This design was run with modified .lib files in place of the original ASAP7 PDK's. Gate delays, capacitances and power were changed (see the excerpt below), so these are not the results of the original ASAP7. The PDK's .lef, .gds and wire RC files are unchanged.

## src/rtl/memory_sram.sv

```systemverilog
// ---------------------------------------------------------------------------
// memory_sram
//
// Single-port synchronous word memory for the lab bus. A bus master presents
// address, data and control, and the block answers a read with data
// registered on the next rising edge of clk. One access per cycle is
// accepted with no handshake and no stall.
//
// Ports:
//   clk   in   1           system clock, all activity on the rising edge
//   rst   in   1           synchronous active-high reset
//   cen   in   1           chip enable: 1 = access this cycle, 0 = idle
//   wen   in   1           write enable, only meaningful while cen = 1
//   addr  in   ADDR_WIDTH  word address (every address is valid)
//   din   in   DATA_WIDTH  write data, ignored on read and idle cycles
//   dout  out  DATA_WIDTH  registered read data, 0 on every non-read cycle
//
// Parameters:
//   DATA_WIDTH  word width in bits (default 32)
//   ADDR_WIDTH  address width, depth = 2**ADDR_WIDTH words (default 5)
//
// Build option:
//   MEMORY_RESET_CLEAR_EN  when defined, a reset edge also clears every
//                          storage word to 0. When undefined, reset touches
//                          only dout, storage survives reset, and words
//                          that were never written hold unknown contents.
// ---------------------------------------------------------------------------
module memory_sram #(
  parameter int DATA_WIDTH = 32,
  parameter int ADDR_WIDTH = 5
) (
  input  logic                  clk,
  input  logic                  rst,
  input  logic                  cen,
  input  logic                  wen,
  input  logic [ADDR_WIDTH-1:0] addr,
  input  logic [DATA_WIDTH-1:0] din,
  output logic [DATA_WIDTH-1:0] dout
);

  localparam int DEPTH = 2 ** ADDR_WIDTH;

  logic [DATA_WIDTH-1:0] r_mem [DEPTH];
  logic [DATA_WIDTH-1:0] r_dout;

  logic w_write;
  logic w_read;

  // Reset outranks any access presented in the same cycle, so a request that
  // arrives together with rst is dropped rather than performed.
  assign w_write = !rst && cen && wen;
  assign w_read  = !rst && cen && !wen;

`ifdef MEMORY_RESET_CLEAR_EN
  // Storage with a clearing reset: every word returns to 0 on a reset edge.
  always_ff @(posedge clk) begin
    if (rst) begin
      for (int i = 0; i < DEPTH; i++) begin
        r_mem[i] <= '0;
      end
    end else if (w_write) begin
      r_mem[addr] <= din;
    end
  end
`else
  // Storage without reset, which keeps it mappable onto a plain RAM macro.
  // Contents persist across rst.
  always_ff @(posedge clk) begin
    if (w_write) begin
      r_mem[addr] <= din;
    end
  end
`endif

  // Read port. dout carries data only on a read cycle and is driven to 0 on
  // reset, idle and write cycles. The array is sampled before this edge's
  // write lands, so a read sees the previously stored value.
  always_ff @(posedge clk) begin
    if (w_read) begin
      r_dout <= r_mem[addr];
    end else begin
      r_dout <= '0;
    end
  end

  assign dout = r_dout;

endmodule

```

## config.mk

```make
export PLATFORM = asap7
export DESIGN_NAME = memory_sram
export DESIGN_NICKNAME = d
export VERILOG_FILES = /design/src/rtl/memory_sram.sv
export SDC_FILE = /design/constraint.sdc
export NUM_CORES = 1
export LEC_CHECK = 0
export BUFFER_PORTS_ARGS = -buffer_cell BUFx2_ASAP7_75t_R
export CORE_AREA = 1 1 41.4 41.6
export CORNER = TC
export CTS_CLUSTER_SIZE = 28
export DETAILED_ROUTE_END_ITERATION = 8
export DIE_AREA = 0 0 42.4 42.6
export PLACE_DENSITY = 0.71
export SLEW_MARGIN = 20
export SYNTH_ARGS = -nofsm -noshare
export SYNTH_HDL_FRONTEND = slang
export SYNTH_SLANG_ARGS = --single-unit
export TC_NLDM_LIB_FILES = /design/modified/asap7sc7p5t_AO_RVT_TT_nldm_211120.lib /design/modified/asap7sc7p5t_INVBUF_RVT_TT_nldm_220122.lib /design/modified/asap7sc7p5t_OA_RVT_TT_nldm_211120.lib /design/modified/asap7sc7p5t_SIMPLE_RVT_TT_nldm_211120.lib /design/modified/asap7sc7p5t_SEQ_RVT_TT_nldm_220123.lib
```

## constraint.sdc

```tcl
# times in ps, capacitances in fF
create_clock -name clk -period 380 [get_ports clk]
set_input_delay 76 -clock clk [delete_from_list [all_inputs] [get_ports clk]]
set_output_delay 76 -clock clk [all_outputs]
set_load 5 [all_outputs]
```

## asap7_excerpts/config.mk

```make
# Excerpt of asap7/config.mk
# The design's config.mk overrides what is set with ?=.
export DONT_USE_CELLS          = *x1p*_ASAP7* *xp*_ASAP7*
export DONT_USE_CELLS          += SDF* ICG*
export PLACE_DENSITY ?= 0.60
export MIN_ROUTING_LAYER       ?= M2
export MIN_CLK_ROUTING_LAYER   ?= M4
export MAX_ROUTING_LAYER       ?= M7
```

## asap7_excerpts/tech.lef

```lef
# Excerpt of asap7/lef/asap7_tech_1x_201209.lef
LAYER M2
  TYPE ROUTING ;
  DIRECTION HORIZONTAL ;
  WIDTH 0.018 ;
  PITCH 0.045 0.036 ;
END M2
LAYER M3
  TYPE ROUTING ;
  DIRECTION VERTICAL ;
  PITCH 0.036 ;
  WIDTH 0.018 ;
END M3
LAYER M4
  TYPE ROUTING ;
  DIRECTION HORIZONTAL ;
  PITCH 0.048 ;
  WIDTH 0.024 ;
END M4
LAYER M5
  TYPE ROUTING ;
  DIRECTION VERTICAL ;
  PITCH 0.048 ;
  WIDTH 0.024 ;
END M5
LAYER M6
  TYPE ROUTING ;
  DIRECTION HORIZONTAL ;
  PITCH 0.064 ;
  WIDTH 0.032 ;
END M6
LAYER M7
  TYPE ROUTING ;
  DIRECTION VERTICAL ;
  PITCH 0.064 ;
  WIDTH 0.032 ;
  TYPE ROUTING ;
  DIRECTION VERTICAL ;
END M7
# Excerpt of asap7/lef/asap7sc7p5t_28_R_1x_220121a.lef
SITE asap7sc7p5t
  CLASS CORE ;
  SIZE 0.054 BY 0.270 ;
END asap7sc7p5t
```

## asap7_excerpts/setRC.tcl

```tcl
# Excerpt of asap7/setRC.tcl
# Resistance in kohm and capacitance in fF, per um of wire. Final timing uses extracted values instead.
set_layer_rc -layer M2 -resistance 4.62311E-02 -capacitance 1.84542E-01
set_layer_rc -layer M3 -resistance 3.63251E-02 -capacitance 1.53955E-01
set_layer_rc -layer M4 -resistance 2.03083E-02 -capacitance 1.89434E-01
set_layer_rc -layer M5 -resistance 1.93005E-02 -capacitance 1.71593E-01
set_layer_rc -layer M6 -resistance 1.18619E-02 -capacitance 1.76146E-01
set_layer_rc -layer M7 -resistance 1.25311E-02 -capacitance 1.47030E-01
set_wire_rc -signal -resistance 3.23151E-02 -capacitance 1.73323E-01
set_wire_rc -clock -resistance 5.13971E-02 -capacitance 1.44549E-01
```

## asap7_excerpts/modified/cells.lib

```liberty
/* Modified .lib (not the original ASAP7 values) */
/* Excerpt of the modified library that the flow read. Cells: for some kinds of gate, the type with
   the most instances after synthesis (run 1). It also covers part of the worst setup path after
   layout (run 1). Some of that path's arcs have their delay table, with only the index points near
   the path's slews and loads. Further tables are examples, with their first few index points only.
   All files have the units and conditions of the first. Everything else is left out. */
/* /design/modified/asap7sc7p5t_AO_RVT_TT_nldm_211120.lib (modified) */
library (asap7sc7p5t_AO_RVT_TT_nldm_211120) {
  delay_model : table_lookup;
  capacitive_load_unit (1,ff);
  leakage_power_unit : "1pW";
  time_unit : "1ps";
  voltage_unit : "1V";
  input_threshold_pct_fall : 50;
  input_threshold_pct_rise : 50;
  nom_voltage : 0.7;
  output_threshold_pct_fall : 50;
  output_threshold_pct_rise : 50;
  slew_lower_threshold_pct_fall : 10;
  slew_lower_threshold_pct_rise : 10;
  slew_upper_threshold_pct_fall : 90;
  slew_upper_threshold_pct_rise : 90;
  lu_table_template (delay_template_7x7_x1) {
    variable_1 : input_net_transition;
    variable_2 : total_output_net_capacitance;
  }
  power_lut_template (power_template_7x7_x1) {
    variable_1 : input_transition_time;
    variable_2 : total_output_net_capacitance;
  }
  cell (AO21x1_ASAP7_75t_R) {
    area : 0.08748;
    leakage_power () {
      value : 150.453;
    }
    pin (Y) {
      direction : output;
      function : "(A1 * A2) + (B)";
      max_capacitance : 46.08;
      timing () {
        related_pin : "A1";
        timing_sense : positive_unate;
        timing_type : combinational;
        cell_rise (delay_template_7x7_x1) {
          index_1 ("5, 10, 20");
          index_2 ("0.72, 1.44, 2.88");
          values ( \
            "9.59224, 11.475, 14.896", \
            "10.2296, 12.1114, 15.5294", \
            "11.4004, 13.2842, 16.7091" \
          );
        }
      }
      internal_power () {
        related_pin : "B";
        when : "(!A1 * !A2)";
        rise_power (power_template_7x7_x1) {
          index_1 ("5, 10, 20");
          index_2 ("0.72, 1.44, 2.88");
          values ( \
            "0.0747933, 0.0777932, 0.0802493", \
            "0.0717149, 0.0745454, 0.0770917", \
            "0.0686986, 0.0710842, 0.0742975" \
          );
        }
      }
    }
    pin (A1) {
      direction : input;
      capacitance : 0.656109;
    }
    pin (A2) {
      direction : input;
      capacitance : 0.672624;
    }
    pin (B) {
      direction : input;
      capacitance : 0.67347;
    }
  }
}
/* /design/modified/asap7sc7p5t_INVBUF_RVT_TT_nldm_220122.lib (modified) */
library (asap7sc7p5t_INVBUF_RVT_TT_nldm_211120) {
  lu_table_template (delay_template_7x7_x1) {
    variable_1 : input_net_transition;
    variable_2 : total_output_net_capacitance;
  }
  cell (BUFx2_ASAP7_75t_R) {
    area : 0.0729;
    leakage_power () {
      value : 184.175;
    }
    pin (Y) {
      direction : output;
      function : "A";
      max_capacitance : 92.16;
      timing () {
        related_pin : "A";
        timing_sense : positive_unate;
        timing_type : combinational;
        cell_rise (delay_template_7x7_x1) {
          index_1 ("20, 40, 80");
          index_2 ("2.88, 5.76, 11.52");
          values ( \
            "24.2392, 29.9583, 40.8879", \
            "29.488, 35.2668, 46.2431", \
            "36.5636, 42.3843, 53.4195" \
          );
        }
      }
    }
    pin (A) {
      direction : input;
      capacitance : 0.550307;
    }
  }
  cell (INVx1_ASAP7_75t_R) {
    area : 0.04374;
    leakage_power () {
      value : 96.1785;
    }
    pin (Y) {
      direction : output;
      function : "!A";
      max_capacitance : 46.08;
      timing () {
        related_pin : "A";
        timing_sense : negative_unate;
        timing_type : combinational;
        cell_rise (delay_template_7x7_x1) {
          index_1 ("20, 40");
          index_2 ("1.44, 2.88");
          values ( \
            "14.9632, 20.7413", \
            "20.2846, 27.6714" \
          );
        }
      }
    }
    pin (A) {
      direction : input;
      capacitance : 0.793508;
    }
  }
}
/* /design/modified/asap7sc7p5t_OA_RVT_TT_nldm_211120.lib (modified) */
library (asap7sc7p5t_OA_RVT_TT_nldm_211120) {
  lu_table_template (delay_template_7x7_x1) {
    variable_1 : input_net_transition;
    variable_2 : total_output_net_capacitance;
  }
  cell (OA21x2_ASAP7_75t_R) {
    area : 0.10206;
    leakage_power () {
      value : 188.491;
    }
    pin (Y) {
      direction : output;
      function : "(A1 * B) + (A2 * B)";
      max_capacitance : 92.16;
      timing () {
        related_pin : "A1";
        timing_sense : positive_unate;
        timing_type : combinational;
        cell_rise (delay_template_7x7_x1) {
          index_1 ("5, 10");
          index_2 ("1.44, 2.88");
          values ( \
            "19.3521, 22.7357", \
            "20.7475, 24.1287" \
          );
        }
      }
    }
    pin (A1) {
      direction : input;
      capacitance : 0.615699;
    }
    pin (A2) {
      direction : input;
      capacitance : 0.649229;
    }
    pin (B) {
      direction : input;
      capacitance : 0.635646;
    }
  }
}
/* /design/modified/asap7sc7p5t_SIMPLE_RVT_TT_nldm_211120.lib (modified) */
library (asap7sc7p5t_SIMPLE_RVT_TT_nldm_211120) {
  lu_table_template (delay_template_7x7_x1) {
    variable_1 : input_net_transition;
    variable_2 : total_output_net_capacitance;
  }
  power_lut_template (power_template_7x7_x1) {
    variable_1 : input_transition_time;
    variable_2 : total_output_net_capacitance;
  }
  cell (AND3x1_ASAP7_75t_R) {
    area : 0.08748;
    leakage_power () {
      value : 149.125;
    }
    pin (Y) {
      direction : output;
      function : "(A * B * C)";
      max_capacitance : 46.08;
      timing () {
        related_pin : "A";
        timing_sense : positive_unate;
        timing_type : combinational;
        cell_rise (delay_template_7x7_x1) {
          index_1 ("5, 10, 20");
          index_2 ("0.72, 1.44, 2.88");
          values ( \
            "14.8942, 17.4662, 21.8649", \
            "15.7753, 18.3795, 22.7276", \
            "17.7243, 20.2536, 24.6446" \
          );
        }
      }
    }
    pin (A) {
      direction : input;
      capacitance : 0.631038;
    }
    pin (B) {
      direction : input;
      capacitance : 0.591726;
    }
    pin (C) {
      direction : input;
      capacitance : 0.59095;
    }
  }
  cell (NAND2x1_ASAP7_75t_R) {
    area : 0.08748;
    leakage_power () {
      value : 93.0602;
    }
    pin (Y) {
      direction : output;
      function : "(!A) + (!B)";
      max_capacitance : 46.08;
      timing () {
        related_pin : "A";
        timing_sense : negative_unate;
        timing_type : combinational;
        cell_rise (delay_template_7x7_x1) {
          index_1 ("5, 10, 20");
          index_2 ("0.72, 1.44, 2.88");
          values ( \
            "5.91495, 7.60454, 10.9", \
            "6.89272, 8.63778, 11.9222", \
            "8.9779, 10.6901, 14.0152" \
          );
        }
      }
      internal_power () {
        related_pin : "B";
        rise_power (power_template_7x7_x1) {
          index_1 ("5, 10, 20");
          index_2 ("0.72, 1.44");
          values ( \
            "0.145421, 0.151206", \
            "0.1397, 0.144233", \
            "0.134041, 0.137489" \
          );
        }
      }
    }
    pin (A) {
      direction : input;
      capacitance : 1.01989;
    }
    pin (B) {
      direction : input;
      capacitance : 1.02004;
    }
  }
  cell (NOR2x1_ASAP7_75t_R) {
    area : 0.08748;
    leakage_power () {
      value : 127.197;
    }
    pin (Y) {
      direction : output;
      function : "(!A * !B)";
      max_capacitance : 46.08;
      timing () {
        related_pin : "A";
        timing_sense : negative_unate;
        timing_type : combinational;
        cell_rise (delay_template_7x7_x1) {
          index_1 ("5, 10, 20");
          index_2 ("0.72, 1.44");
          values ( \
            "9.11622, 11.872", \
            "10.5931, 13.3707", \
            "12.938, 16.0287" \
          );
        }
      }
    }
    pin (A) {
      direction : input;
      capacitance : 1.08147;
    }
    pin (B) {
      direction : input;
      capacitance : 1.09855;
    }
  }
  cell (OR2x2_ASAP7_75t_R) {
    area : 0.08748;
    leakage_power () {
      value : 330.409;
    }
    pin (Y) {
      direction : output;
      function : "(A) + (B)";
      max_capacitance : 92.16;
      timing () {
        related_pin : "A";
        timing_sense : positive_unate;
        timing_type : combinational;
        cell_rise (delay_template_7x7_x1) {
          index_1 ("5, 10");
          index_2 ("1.44, 2.88, 5.76");
          values ( \
            "10.6534, 12.5959, 16.0709", \
            "11.6692, 13.6209, 17.0975" \
          );
        }
      }
    }
    pin (A) {
      direction : input;
      capacitance : 0.430709;
    }
    pin (B) {
      direction : input;
      capacitance : 0.442649;
    }
  }
}
/* /design/modified/asap7sc7p5t_SEQ_RVT_TT_nldm_220123.lib (modified) */
library (asap7sc7p5t_SEQ_RVT_TT_nldm_220123) {
  lu_table_template (delay_template_7x7) {
    variable_1 : input_net_transition;
    variable_2 : total_output_net_capacitance;
  }
  power_lut_template (passive_power_template_7x1) {
    variable_1 : input_transition_time;
  }
  cell (DFFHQNx1_ASAP7_75t_R) {
    area : 0.2916;
    leakage_power () {
      value : 289.469;
    }
    pin (QN) {
      direction : output;
      function : "IQN";
      max_capacitance : 46.08;
      timing () {
        related_pin : "CLK";
        timing_sense : non_unate;
        timing_type : rising_edge;
        cell_fall (delay_template_7x7) {
          index_1 ("10, 20");
          index_2 ("1.44, 2.88");
          values ( \
            "43.9879, 50.9738", \
            "46.7371, 53.7216" \
          );
        }
      }
    }
    pin (CLK) {
      direction : input;
      capacitance : 0.43201;
      internal_power () {
        when : "(!D * !QN)";
        fall_power (passive_power_template_7x1) {
          index_1 ("5, 10");
          values ( \
            "0.304134, 0.302315" \
          );
        }
      }
    }
    pin (D) {
      direction : input;
      capacitance : 0.508528;
    }
    ff (IQN,IQNN) {
      clocked_on : "CLK";
      next_state : "!D";
    }
  }
}
```

# results with the modified .lib
=== After elaboration in Yosys (flattened, before gate mapping) ===
Memories as Yosys holds them, arrays and structs flattened. A register that Yosys moved wholly into a read port is not among the register bits.
Index checks and enable logic that the tools add are counted.

* Memories kept: 1
* Input bits: 41
* Bits in registers: 0
* RAM bits: 1,024
* Output and inout port bits: 32

* Reductions and logical operators: 6
* Mux-type cells: 2

{| class="wikitable"
|+ Memory list
! name !! words !! width !! rd ports !! clocked after memory_dff !! wr ports !! line !! source
|-
| r_mem || 32 || 32 || 1 || 1 || 1 || 43 || <nowiki>logic [DATA_WIDTH-1:0] r_mem [DEPTH];</nowiki>
|}

{| class="wikitable"
|+ Operators by type and width
! kind !! count
|-
| $logic_and A1 B1 Y1 || 3
|-
| $logic_not A1 Y1 || 3
|-
| $mux W1 || 2
|}

=== Logic depth before layout (Yosys ltp) ===
Gate-level depths: netlist (run 1).

* Word-level depth: 5
* Mapped depth: 9
* Depth with buffers taken out: 5

=== Worst setup path before layout (run 1) ===
OpenSTA, ideal clock, no wires.

* Path kind: input -> register
* Start point: input addr[2]
* End point: memory r_mem[17][10]
* Setup time: 13.9 ps
* Setup slack: 123.6 ps
* Buffers on the path: 4
* Arrival: 242.6 ps
* Stages on the path: 8
* Cells stage by stage: BUFx3 -> BUFx3 -> OR3x1 -> OR2x2 -> BUFx4f -> BUFx3 -> NAND2x1 -> OA21x2

{| class="wikitable"
|+ RTL lines
! item !! line !! source
|-
| start, declared || 36 || <nowiki>input logic [ADDR_WIDTH-1:0] addr,</nowiki>
|-
| end, declared || 43 ||
|}

Straight into the memory's write port.

=== Final worst setup path (run 1) ===
* Start point: register r_dout[23], in the netlist dout[23], read port of r_mem
* End point: output dout[23]

{| class="wikitable"
|+ RTL lines
! item !! line !! source
|-
| start, declared || 44 || <nowiki>logic [DATA_WIDTH-1:0] r_dout;</nowiki>
|-
| end, declared || 38 || <nowiki>output logic [DATA_WIDTH-1:0] dout</nowiki>
|}

No word-level cell between the ends.

=== Cells and area after synthesis (run 1), for the excerpt's cell types ===
{| class="wikitable"
|+ Instances and area
! cell type !! count !! area of all instances (µm²)
|-
| DFFHQNx1 || 1,056 || 307.930
|-
| NAND2x1 || 942 || 82.406
|-
| AO21x1 || 605 || 52.925
|-
| NOR2x1 || 503 || 44.002
|-
| OA21x2 || 445 || 45.417
|-
| BUFx2 || 343 || 25.005
|-
| OR2x2 || 187 || 16.359
|-
| INVx1 || 178 || 7.786
|-
| AND3x1 || 114 || 9.973
|-
| types not in the excerpt (19) || 784 || 89.025
|-
| total || 5,157 || 680.828
|}

=== Cell delays on the worst setup path of the routed design (run 1) ===
With extracted wires. A load is pins plus wire; the timer also models wire resistance, so a delay can differ from the table's value at that load.

* Path kind: register -> output
* Launch clock arrival: 100.0 ps

{| class="wikitable"
|+ Arcs
! cell type !! arc !! edge in and out !! input wire delay (ps) !! input transition (ps) !! fanout !! load (fF) !! arc delay (ps)
|-
| DFFHQNx1 || CLK->QN || rise->fall || 0.0 || 16.6 || 1 || 2.26 || 49.6
|-
| INVx1 || A->Y || fall->rise || 0.5 || 26.6 || 1 || 2.48 || 21.0
|-
| BUFx2 || A->Y || rise->rise || 0.8 || 27.9 || 1 || 5.15 || 30.6
|}

* Arrival: 203.0 ps
* Required time: 304.0 ps
* Setup slack: 101.0 ps

# results with the modified .lib
==> results of run 1 <==
Yosys cell counts (9+ instances only):
| cell type | count | area [µm²] |
|---|---|---|
| DFFHQNx1 | 1056 | 307.9 |
| NAND2x1 | 942 | 82.41 |
| AO21x1 | 605 | 52.93 |
| NOR2x1 | 503 | 44.00 |
| OA21x2 | 445 | 45.42 |
| BUFx2 | 343 | 25.00 |
| OAI21x1 | 198 | 23.09 |
| AO32x1 | 188 | 21.93 |
| OR2x2 | 187 | 16.36 |
| INVx1 | 178 | 7.786 |
| OA211x2 | 135 | 15.75 |
| AND3x1 | 114 | 9.973 |
| BUFx3 | 103 | 9.010 |
| OR5x1 | 66 | 7.698 |
| BUFx6f | 32 | 4.666 |
| BUFx4f | 18 | 2.100 |
| AND2x2 | 16 | 1.400 |
| AND4x1 | 9 | 0.9185 |
worst register-to-register path, stage by stage, from the launching register on:
cell and delay (ps):
DFFHQNx1 48, OR2x2 14, OAI21x1 8, AO32x1 20
OR5x1 34, OA21x2 27
per-layer routing:
| metal | vias up | track usage [%] | part of all wire, % |
|---|---|---|---|
| M2 | 25280 | 25.51 | 39 |
| M5 | 8 | 1.900 | 2.5 |
| M3 | 2777 | 20.72 | 48 |
| M7 | - | 0 | 0 |
| M4 | 256 | 2.203 | 11 |
| M1 | 16900 | - | - |
| M6 | 0 | 0 | 0.056 |
final cells by class:
class / count / area (µm²)
Sequential cell: 1056 / 307.9
Inverter: 181 / 8.136
Multi-Input combinational cell: 3424 / 324.1
Tap cell: 376 / 10.96
Clock buffer: 73 / 20.59
Timing Repair Buffer: 256 / 26.75
Clock inverter: 19 / 1.298
Fill cell: 7508 / 933.9
state kept, by name (all words and copies together), names as in the netlist:
register and cells:
dout 32, r_mem 1024
through the flow:
| step | instance area [µm²] | util (%) | worst slack (ps) | hold WS [ps] | total power (W) |
|---|---|---|---|---|---|
| 6_report | 699.8 | 42.83 | 101.0 | 22.63 | 0.005124 |
| 5_1_grt | 699.8 | 42.83 | 86.38 | 16.61 | 0.005285 |
| 4_1_cts | 699.8 | 42.83 | 88.61 | 17.48 | 0.005124 |
| 3_5_place_dp | 677.9 | 41.49 | 44.45 | 44.75 | 0.003363 |
| 3_3_place_gp | 677.9 | 41.49 | 45.09 | 44.36 | 0.003354 |
| 2_1_floorplan | 680.8 | - | 123.6 | 43.48 | 0.003247 |
worst max path at each step:
stage                         end  slack, ps  cells past startpoint
floorplan           r_mem[17][10]        124                      8
global placement         dout[23]         45                      8
detailed placement       dout[16]         44                      8
CTS                       dout[0]         89                      2
global route             dout[23]         86                      2
finish                   dout[23]        101                      2
logic make-up (layout without fill, tap and decap cells):
group,after synthesis,in the layout,synth area share [%]
flops,1056,1056,45.23
simple gates,1852,1852,24.20
compound gates,1572,1572,23.40
buf+inv,677,529,7.165
power groups by stage:
stage	Sequential [W]	Clock [W]	Combinational, W
after detailed placement	0.00240	0	0.000960
after CTS	0.00235	0.00181	0.000966
after global routing	0.00237	0.00190	0.00102
after floorplan	0.00238	0	0.000869
final	0.00235	0.00181	0.000971
after global placement	0.00240	0	0.000951
==> summary.md, run 1 <==
| Metric | Value |
|---|---|
| Outcome | finished clean |
| Setup bufs post-CTS | 0 |
| Height of the die | ~43 µm |
| Crit. Startpoint | dout[23] |
| Int Pwr | roughly 0.0032 W |
| Die Width | around 42 µm |
| Worst flop-to-flop path startpoint | r_mem[20][11] |
| GRT Util Overall | a little over 10% |
| Pin count of the biggest net entering global routing | 90 |
| Post-route insts no fill | approximately 5,400 |
| Register bit total from synthesis | between 1,000 and 1,500 |
| Crit. End Element | output pin |
| Placer Congestion | 0.5830 |
| Hold Buf Count CTS | 0 |
| Max Clk Rate | 3.585 GHz |
| Worst Hold End | r_mem[19][19] |
| Final Hold Vio Count | 0 |
| DR pass1 iterations | 4 |
| # nets final | roughly 5,000 |
| TritonCTS Buffers | 51 |
| FF-to-FF End | dout[11] |
| DRT iter0 DRCs | between 1,000 and 1,500 |
| Combinational power share | a little under a fifth |
| N_diodes | 0 |
| Max incr delay on CP | ~50 ps |
| Switching share of power | a little under two fifths |
| Area of the mapped netlist | ~680 µm² |
| Clock Skew | 11.96 ps |
| Hold path cells | 2 |
| Clock Power Share | a little over a third |
| Post-route minimum period | 279.0 ps |
| Part of the power in registers | roughly 46% |
| Layout area overhead | 2.784% |
| Most frequent cells in the layout | DFFHQNx1, NAND2x1, AO21x1, NOR2x1, OA21x2 |
| # IOs | 73 |
| Ys Warns | 1 |
| Deepest clock path buffer count | 3 |
| Worst R2R Path Depth | 5 |
| Sequential area share after synthesis | between 40% and 50% |
| Vias in the first global route | 38,970 |
| Tightest Pin Transition | roughly 260 ps |
| Post-Place Cells | ~5,300 |
| Total Routed Length | 16,020 µm |
| CP required | slightly above 300 ps |
| Crit Path Category | reg2out |
| First-pass GRT wire length | around 23,000 µm |
| Final Max Tran Viols | 0 |
| M3 wire length | 7613 µm |
| H-tree depth | 2 |
| Max Cap Violations | 0 |
| Most common cell after layout, fill and taps aside | DFFHQNx1 |
| CP max stage cell | DFFHQNx1 |
| PortBufs | 72 |
| PwrDens | 7323 mW/mm² |
| Post-synthesis async set-or-reset flop share | 0% |
| VDD IR max | 4005 µV |
| Post-route clock period utilization | approximately three quarters |
| WL M4 | about 1800 µm |
| Worst-path fanout max | 1 |
| FP Rows | 150 |
| Clk Latency, worst-skew pair | around 100 ps |
| CTS tree | built |
| Cts repair resizes | 0 |
| Post-Synthesis Net Count | 5,198 |
| Startpoint types | flop |
| CP bufs+invs | 2 |
| DP Wirelength | roughly 10000 µm |
| Slew HR | a little under a fifth |
| Vias | roughly 45,000 |
| Leakage power | 830.4 nW |
| RSZ-0062 raised after global routing | false |
| Wire length on M2 | 6209 µm |
| Final ANT Viol Nets | 0 |
| Initial Util | roughly two fifths |
| Die ar. | 0.001806 mm² |
| Fin Setup TNS | 0 ps |
| Root buffer cell | BUFx8 |
| Cell variety after synth | 28 |
| WL/cell | about 3 µm |
| Tightest Hold Check Type | in2reg |
| CP delay by family, top | buffers and inverters |
| Share of cells above drive strength 1 | a little under a quarter |
| Vias/cell | ~8.4 |
| R2R Setup Slk | ~220 ps |
| CP Cell Sequence | INVx1 > BUFx2 |
| Worst Path Arrival | 203 ps |
| Worst hold path startpoint | din[19] |
| GRT overflow | 0 |
| DRC | 0 |
| Avg Inst Size Synth | between 0.1 and 0.15 µm² |
| Setup Viol. Count Final | 0 |
| Switching Power | about 0.0019 W |
| Core Box Area | ~0.0016 mm² |
| Clock slew at reported path FFs | 20 ps |
| CTS Sinks | approximately 1,100 |
| Synth Flop Type | DFFHQNx1 |
| Cells after synthesis | slightly above 5,000 |
Power figures use the tool's default switching activity.
==> run 2, diff against run 1 <==
clock period = 280 ps   (was 380 ps; I/O delays follow)
# results with the modified .lib
==> summary.md, run 2 (same netlist as run 1, synthesis figures left out) <==
| Metric | Value |
|---|---|
| Max Cap Violations | 0 (unchanged) |
| Final Max Tran Viols | 0 (unchanged) |
| Root buffer cell | BUFx8 |
| Share of cells above drive strength 1 | 24.42% (+1.7 points) |
| Post-route clock period utilization | approximately 92% |
| Vias | 45,740 (+1.1%) |
| Max Clk Rate | between 3 and 4 GHz |
| Clk Latency, worst-skew pair | 104 ps (about the same) |
| DRT iter0 DRCs | 1,187 (+7.3%) |
| Slew HR | 54.73% (+36 points) |
| CTS Sinks | 1,056 (unchanged) |
| GRT overflow | 0 (unchanged) |
| Vias/cell | 8.324 (-0.87%) |
| Setup Viol. Count Final | 0 (unchanged) |
| Footprint of the multi-input gates | 324.1 µm² (unchanged) |
| Core Box Area | 0.001634 mm² (unchanged) |
| Die ar. | 0.001806 mm² (unchanged) |
| Crit Path Category | reg2out |
| DRC | 0 (unchanged) |
| Vias in the first global route | 39,090 (+0.32%) |
| Design area | 714.5 µm² (+2.1%) |
| Clock Skew | 11.54 ps (-0.4181 ps) |
| Outcome | finished clean |
| Tightest Pin Transition | 144.9 ps (-115.7 ps) |
| Tightest Hold Check Type | in2reg |
| Die Width | 42.40 µm (unchanged) |
| Most frequent cells in the layout | DFFHQNx1, NAND2x1, AO21x1, NOR2x1, OA21x2 |
| # IOs | 73 (unchanged) |
| Initial Util | 41.67% (unchanged) |
| # nets final | 5,124 (+2.3%) |
| Leakage power | 868.0 nW (+4.5%) |
| Final Hold Vio Count | 0 (unchanged) |
| Fin Setup TNS | 0 ps (unchanged) |
| RSZ-0062 raised after global routing | false |
| Fillers | 7,565 (+0.76%) |
| CTS tree | built |
| Crit. End Element | output pin |
| Cts repair resizes | 0 (unchanged) |
| GRT Util Overall | 10.51% (+0.18 points) |
| Worst Path Arrival | 203 ps (about the same) |
| Deepest clock path buffer count | 3 (unchanged) |
| Startpoint types | flop |
| Most common cell after layout, fill and taps aside | DFFHQNx1 |
| Clock slew at reported path FFs | 17 ps (-2 ps) |
| Pin count of the biggest net entering global routing | 51 (-43%) |
| FP Rows | 150 (unchanged) |
| R2R Setup Slk | 122 ps (-95 ps) |
| Placer Congestion | 0.5795 (-0.60%) |
| VDD IR max | 5192 µV (+30%) |
| N_diodes | 0 (unchanged) |
| Worst-path fanout max | 1 (unchanged) |
| CP required | 224 ps (-80 ps) |
| Post-route insts no fill | 5,495 (+2.0%) |
| First-pass GRT wire length | 23,810 µm (+1.8%) |
| WL/cell | 2.960 µm (-0.50%) |
| Total Routed Length | 16,270 µm (+1.5%) |
| Height of the die | 42.60 µm (unchanged) |
| Util after Layout | 43.74% (+0.90 points) |
| Biggest register | r_mem |
| Layout area overhead | 4.949% |
| PortBufs | 72 (unchanged) |
| Max reg flops | 1,024 (unchanged) |
| PwrDens | 9762 mW/mm² (+33%) |
| Final ANT Viol Nets | 0 (unchanged) |
| DR pass1 iterations | 4 (unchanged) |
| Post-route minimum period | approximately 260 ps |
| Post-Place Cells | 5,379 (+1.6%) |
| H-tree depth | 2 (unchanged) |
| DP Wirelength | 10,630 µm (+6.5%) |
| Flip-flop and latch area | 307.9 µm² (unchanged) |
| Final total power | 0.006975 W (+36%) |
| Dpl cell area | 690.6 µm² (+1.9%) |
| TritonCTS Buffers | 52 (+2.0%) |
==> run 2: changes by cell type in the layout (fill, tap and decap cells not counted), sizes merged <==
cell  previous run  this run
BUF            329       449
INV            200       190
==> run 2: layer usage <==
layer | part of all wire [%] | global-route usage [%] | wire length [µm]
M2 | 39 | 26.67 | 6398
M3 | 48 | 21.08 | 7738
M4 | 11 | 2.073 | 1846
M5 | 1.7 | 1.333 | 278
M6 | 0.031 | 0 | 5
M7 | 0 | 0 | 0
==> run 2: stage by stage <==
step / hold WS, ps / setup slack, ps
after detailed placement: 44.89 / -0.05626
final: 5.365 / 21.10
after global routing: 0.7865 / 9.707
after global placement: 44.39 / 0.6558
after floorplan: 43.48 / 43.57
after CTS: 0.2890 / 13.01
==> run 2: worst paths after layout <==
check	startpoint	endpoint	cells past startpoint
max reg2reg	r_mem[2][11]	dout[11]	4
max	dout[29]	dout[29]	2
min	din[24]	r_mem[16][24]	2
min reg2reg	r_mem[13][0]	r_mem[13][0]	1
==> run 2: where the power goes <==
part           leakage [nW]  switching [W]  internal (W)
registers               292       0.000401       0.00279
logic                   530       0.000685      0.000654
clock network          45.9        0.00146      0.000987
total                   868        0.00254       0.00443
==> run 2: critical path, cell delays in order (launching register included) <==
cell,delay (ps)
DFFHQNx1,56
INVx1,15
BUFx2,28
==> run 2: final cells by class <==
type / count / share of cell area (%)
repair buffers: 368 / 5.781
multi-input cells: 3424 / 45.36
well taps: 376 / 1.534
inverters: 181 / 1.139
clock inverters: 9 / 0.07958
clock buffers: 81 / 3.010
flip-flops and latches: 1056 / 43.10
==> run 2: what timing repair did <==
| action | CTS | global route |
|---|---|---|
| setup buffers | 0 | 0 |
| endpoints found under the hold margin | 154 | 0 |
| hold buffers | 26 | 0 |
==> run 3, diff against run 2 <==
CTS_BUF_LIST = BUFx8_ASAP7_75t_R   (was default)
# results with the modified .lib
==> summary.md, run 3 (same netlist as run 1, synthesis figures left out) <==
| Metric | Value |
|---|---|
| Clock slew at reported path FFs | 16 ps (about the same) |
| # nets final | 5,171 (+0.92%) |
| Final worst slack | 25.57 ps (+4.472 ps) |
| CP required | 224 ps (about the same) |
| TritonCTS Buffers | 112 (+120%) |
| Most common cell after layout, fill and taps aside | DFFHQNx1 |
| Deepest clock path buffer count | 3 (unchanged) |
| Final ANT Viol Nets | 0 (unchanged) |
| Height of the die | 42.60 µm (unchanged) |
| GRT overflow | 0 (unchanged) |
| Layout area overhead | 5.791% |
| Tightest Hold Check Type | in2reg |
| WL/cell | 2.928 µm (-1.1%) |
| DR pass1 iterations | 4 (unchanged) |
| FF-to-FF End | dout[31] |
| Final Max Tran Viols | 0 (unchanged) |
| RSZ-0062 raised after global routing | false |
| Tightest Pin Transition | 149.2 ps (+4.302 ps) |
| Max reg flops | 1,024 (unchanged) |
| Crit Path Category | reg2out |
| CTS tree | built |
| Worst flop-to-flop path startpoint | r_mem[31][31] |
| Vias/cell | 8.229 (-1.1%) |
| Slew HR | 53.38% (-1.3 points) |
| DP Wirelength | 10,630 µm (unchanged) |
| Root buffer cell | BUFx8 |
| Post-route minimum period | 254.4 ps (-4.472 ps) |
| Startpoint types | flop |
| Outcome | finished clean |
| M3 wire length | 7710 µm (-0.36%) |
| PortBufs | 72 (unchanged) |
| Setup Viol. Count Final | 0 (unchanged) |
| Worst R2R Path Depth | 5 (+1) |
| DRC | 0 (unchanged) |
| Worst hold path startpoint | din[20] |
| Crit. Startpoint | dout[29] |
| GRT Util Overall | 10.64% (+0.12 points) |
| FP Rows | 150 (unchanged) |
| Pin count of the biggest net entering global routing | 51 (unchanged) |
| Setup crit end | dout[29] |
| Worst Path Arrival | 198 ps (-4 ps) |
| Crit. End Element | output pin |
| Max Clk Rate | 3.930 GHz (+1.8%) |
| Wire length on M2 | 6375 µm (-0.36%) |
| Clock Skew | 8.005 ps (-3.539 ps) |
| VDD IR max | 3806 µV (-27%) |
| R2R Setup Slk | 125 ps (+4 ps) |
| Place WS | -0.05626 ps (unchanged) |
| Biggest register | r_mem |
| Initial Util | 41.67% (unchanged) |
| Post-route clock period utilization | 90.87% (-1.6 points) |
| # IOs | 73 (unchanged) |
| Total Routed Length | 16,380 µm (+0.68%) |
| DRT iter0 DRCs | 1,067 (-10%) |
| Max Cap Violations | 0 (unchanged) |
| Dpl cell area | 690.6 µm² (unchanged) |
| H-tree depth | 3 (+1) |
| Die ar. | 0.001806 mm² (unchanged) |
| First-pass GRT wire length | 23,970 µm (+0.68%) |
| Share of cells above drive strength 1 | 25.32% (+0.90 points) |
| Hold_ws | 11.60 ps (+6.235 ps) |
| N_diodes | 0 (unchanged) |
| Final Hold Vio Count | 0 (unchanged) |
| WL M4 | 1935 µm (+4.8%) |
| Placer Congestion | 0.5795 (unchanged) |
| Leakage power | 872.7 nW (+0.54%) |
| Vias in the first global route | 39,630 (+1.4%) |
| Die Width | 42.40 µm (unchanged) |
| Worst-path fanout max | 1 (unchanged) |
| Vias | 46,030 (+0.62%) |
| CTS Sinks | 1,056 (unchanged) |
| Most frequent cells in the layout | DFFHQNx1, NAND2x1, AO21x1, NOR2x1, OA21x2 |
| PwrDens | 9982 mW/mm² (+2.3%) |
| Clk Latency, worst-skew pair | 99 ps (-5 ps) |
| Design area | 720.3 µm² (+0.80%) |
| Core Box Area | 0.001634 mm² (unchanged) |
[run 3: cell count changes in the layout (fill, tap and decap cells not counted), sizes merged]
| cell | before | now |
|---|---|---|
| BUF | 449 | 504 |
| INV | 190 | 233 |
[run 3: worst min path at each step]
stage	slack (ps)	cells after the start	end
2_1_floorplan	43	1	r_mem[13][0]
3_3_place_gp	44	1	r_mem[13][0]
3_5_place_dp	45	1	r_mem[13][0]
4_1_cts	1	2	r_mem[27][9]
5_1_grt	4	3	r_mem[30][13]
6_report	12	2	r_mem[19][20]
[run 3: critical path, stage by stage, from the launching register on]
cell and delay [ps]:
DFFHQNx1 57, INVx1 15, BUFx2 28
[run 3: layout make-up]
class	instances	area (µm²)
inverters	181	8.136
flip-flops and latches	1056	307.9
clock buffers	149	26.07
fillers	7641	913.4
repair buffers	355	40.36
clock inverters	52	2.683
multi-input cells	3424	324.1
well taps	376	10.96
[run 3: power by group]
| group | switching (W) | internal (W) |
|---|---|---|
| Combinational | 0.000684 | 0.000653 |
| Clock | 0.00153 | 0.00112 |
| Sequential | 0.000401 | 0.00280 |
| Total | 0.00262 | 0.00457 |
[run 3: timing repair]
item	CTS	global route
setup buffers	0	0
gates resized for setup	0	0
hold buffers	13	0
hold endpoints to repair	73	0
[run 3: through the flow]
step | total power [W] | util (%) | std cells | TNS [ps]
2_1_floorplan | 0.004406 | - | 5157 | 0
3_3_place_gp | 0.004570 | 42.27 | 5379 | 0
3_5_place_dp | 0.004584 | 42.27 | 5379 | -0.05626
4_1_cts | 0.007191 | 44.09 | 5593 | 0
5_1_grt | 0.007439 | 44.09 | 5593 | 0
6_report | 0.007189 | 44.09 | 5593 | 0
[run 3: routing by layer]
layer | share of wire, % | vias up | track usage, %
M7 | 0 | - | 0
M6 | 0.012 | 0 | 0
M5 | 2.2 | 4 | 1.658
M4 | 12 | 273 | 2.489
M3 | 47 | 2908 | 20.98
M2 | 39 | 25580 | 26.75
M1 | - | 17260 | -
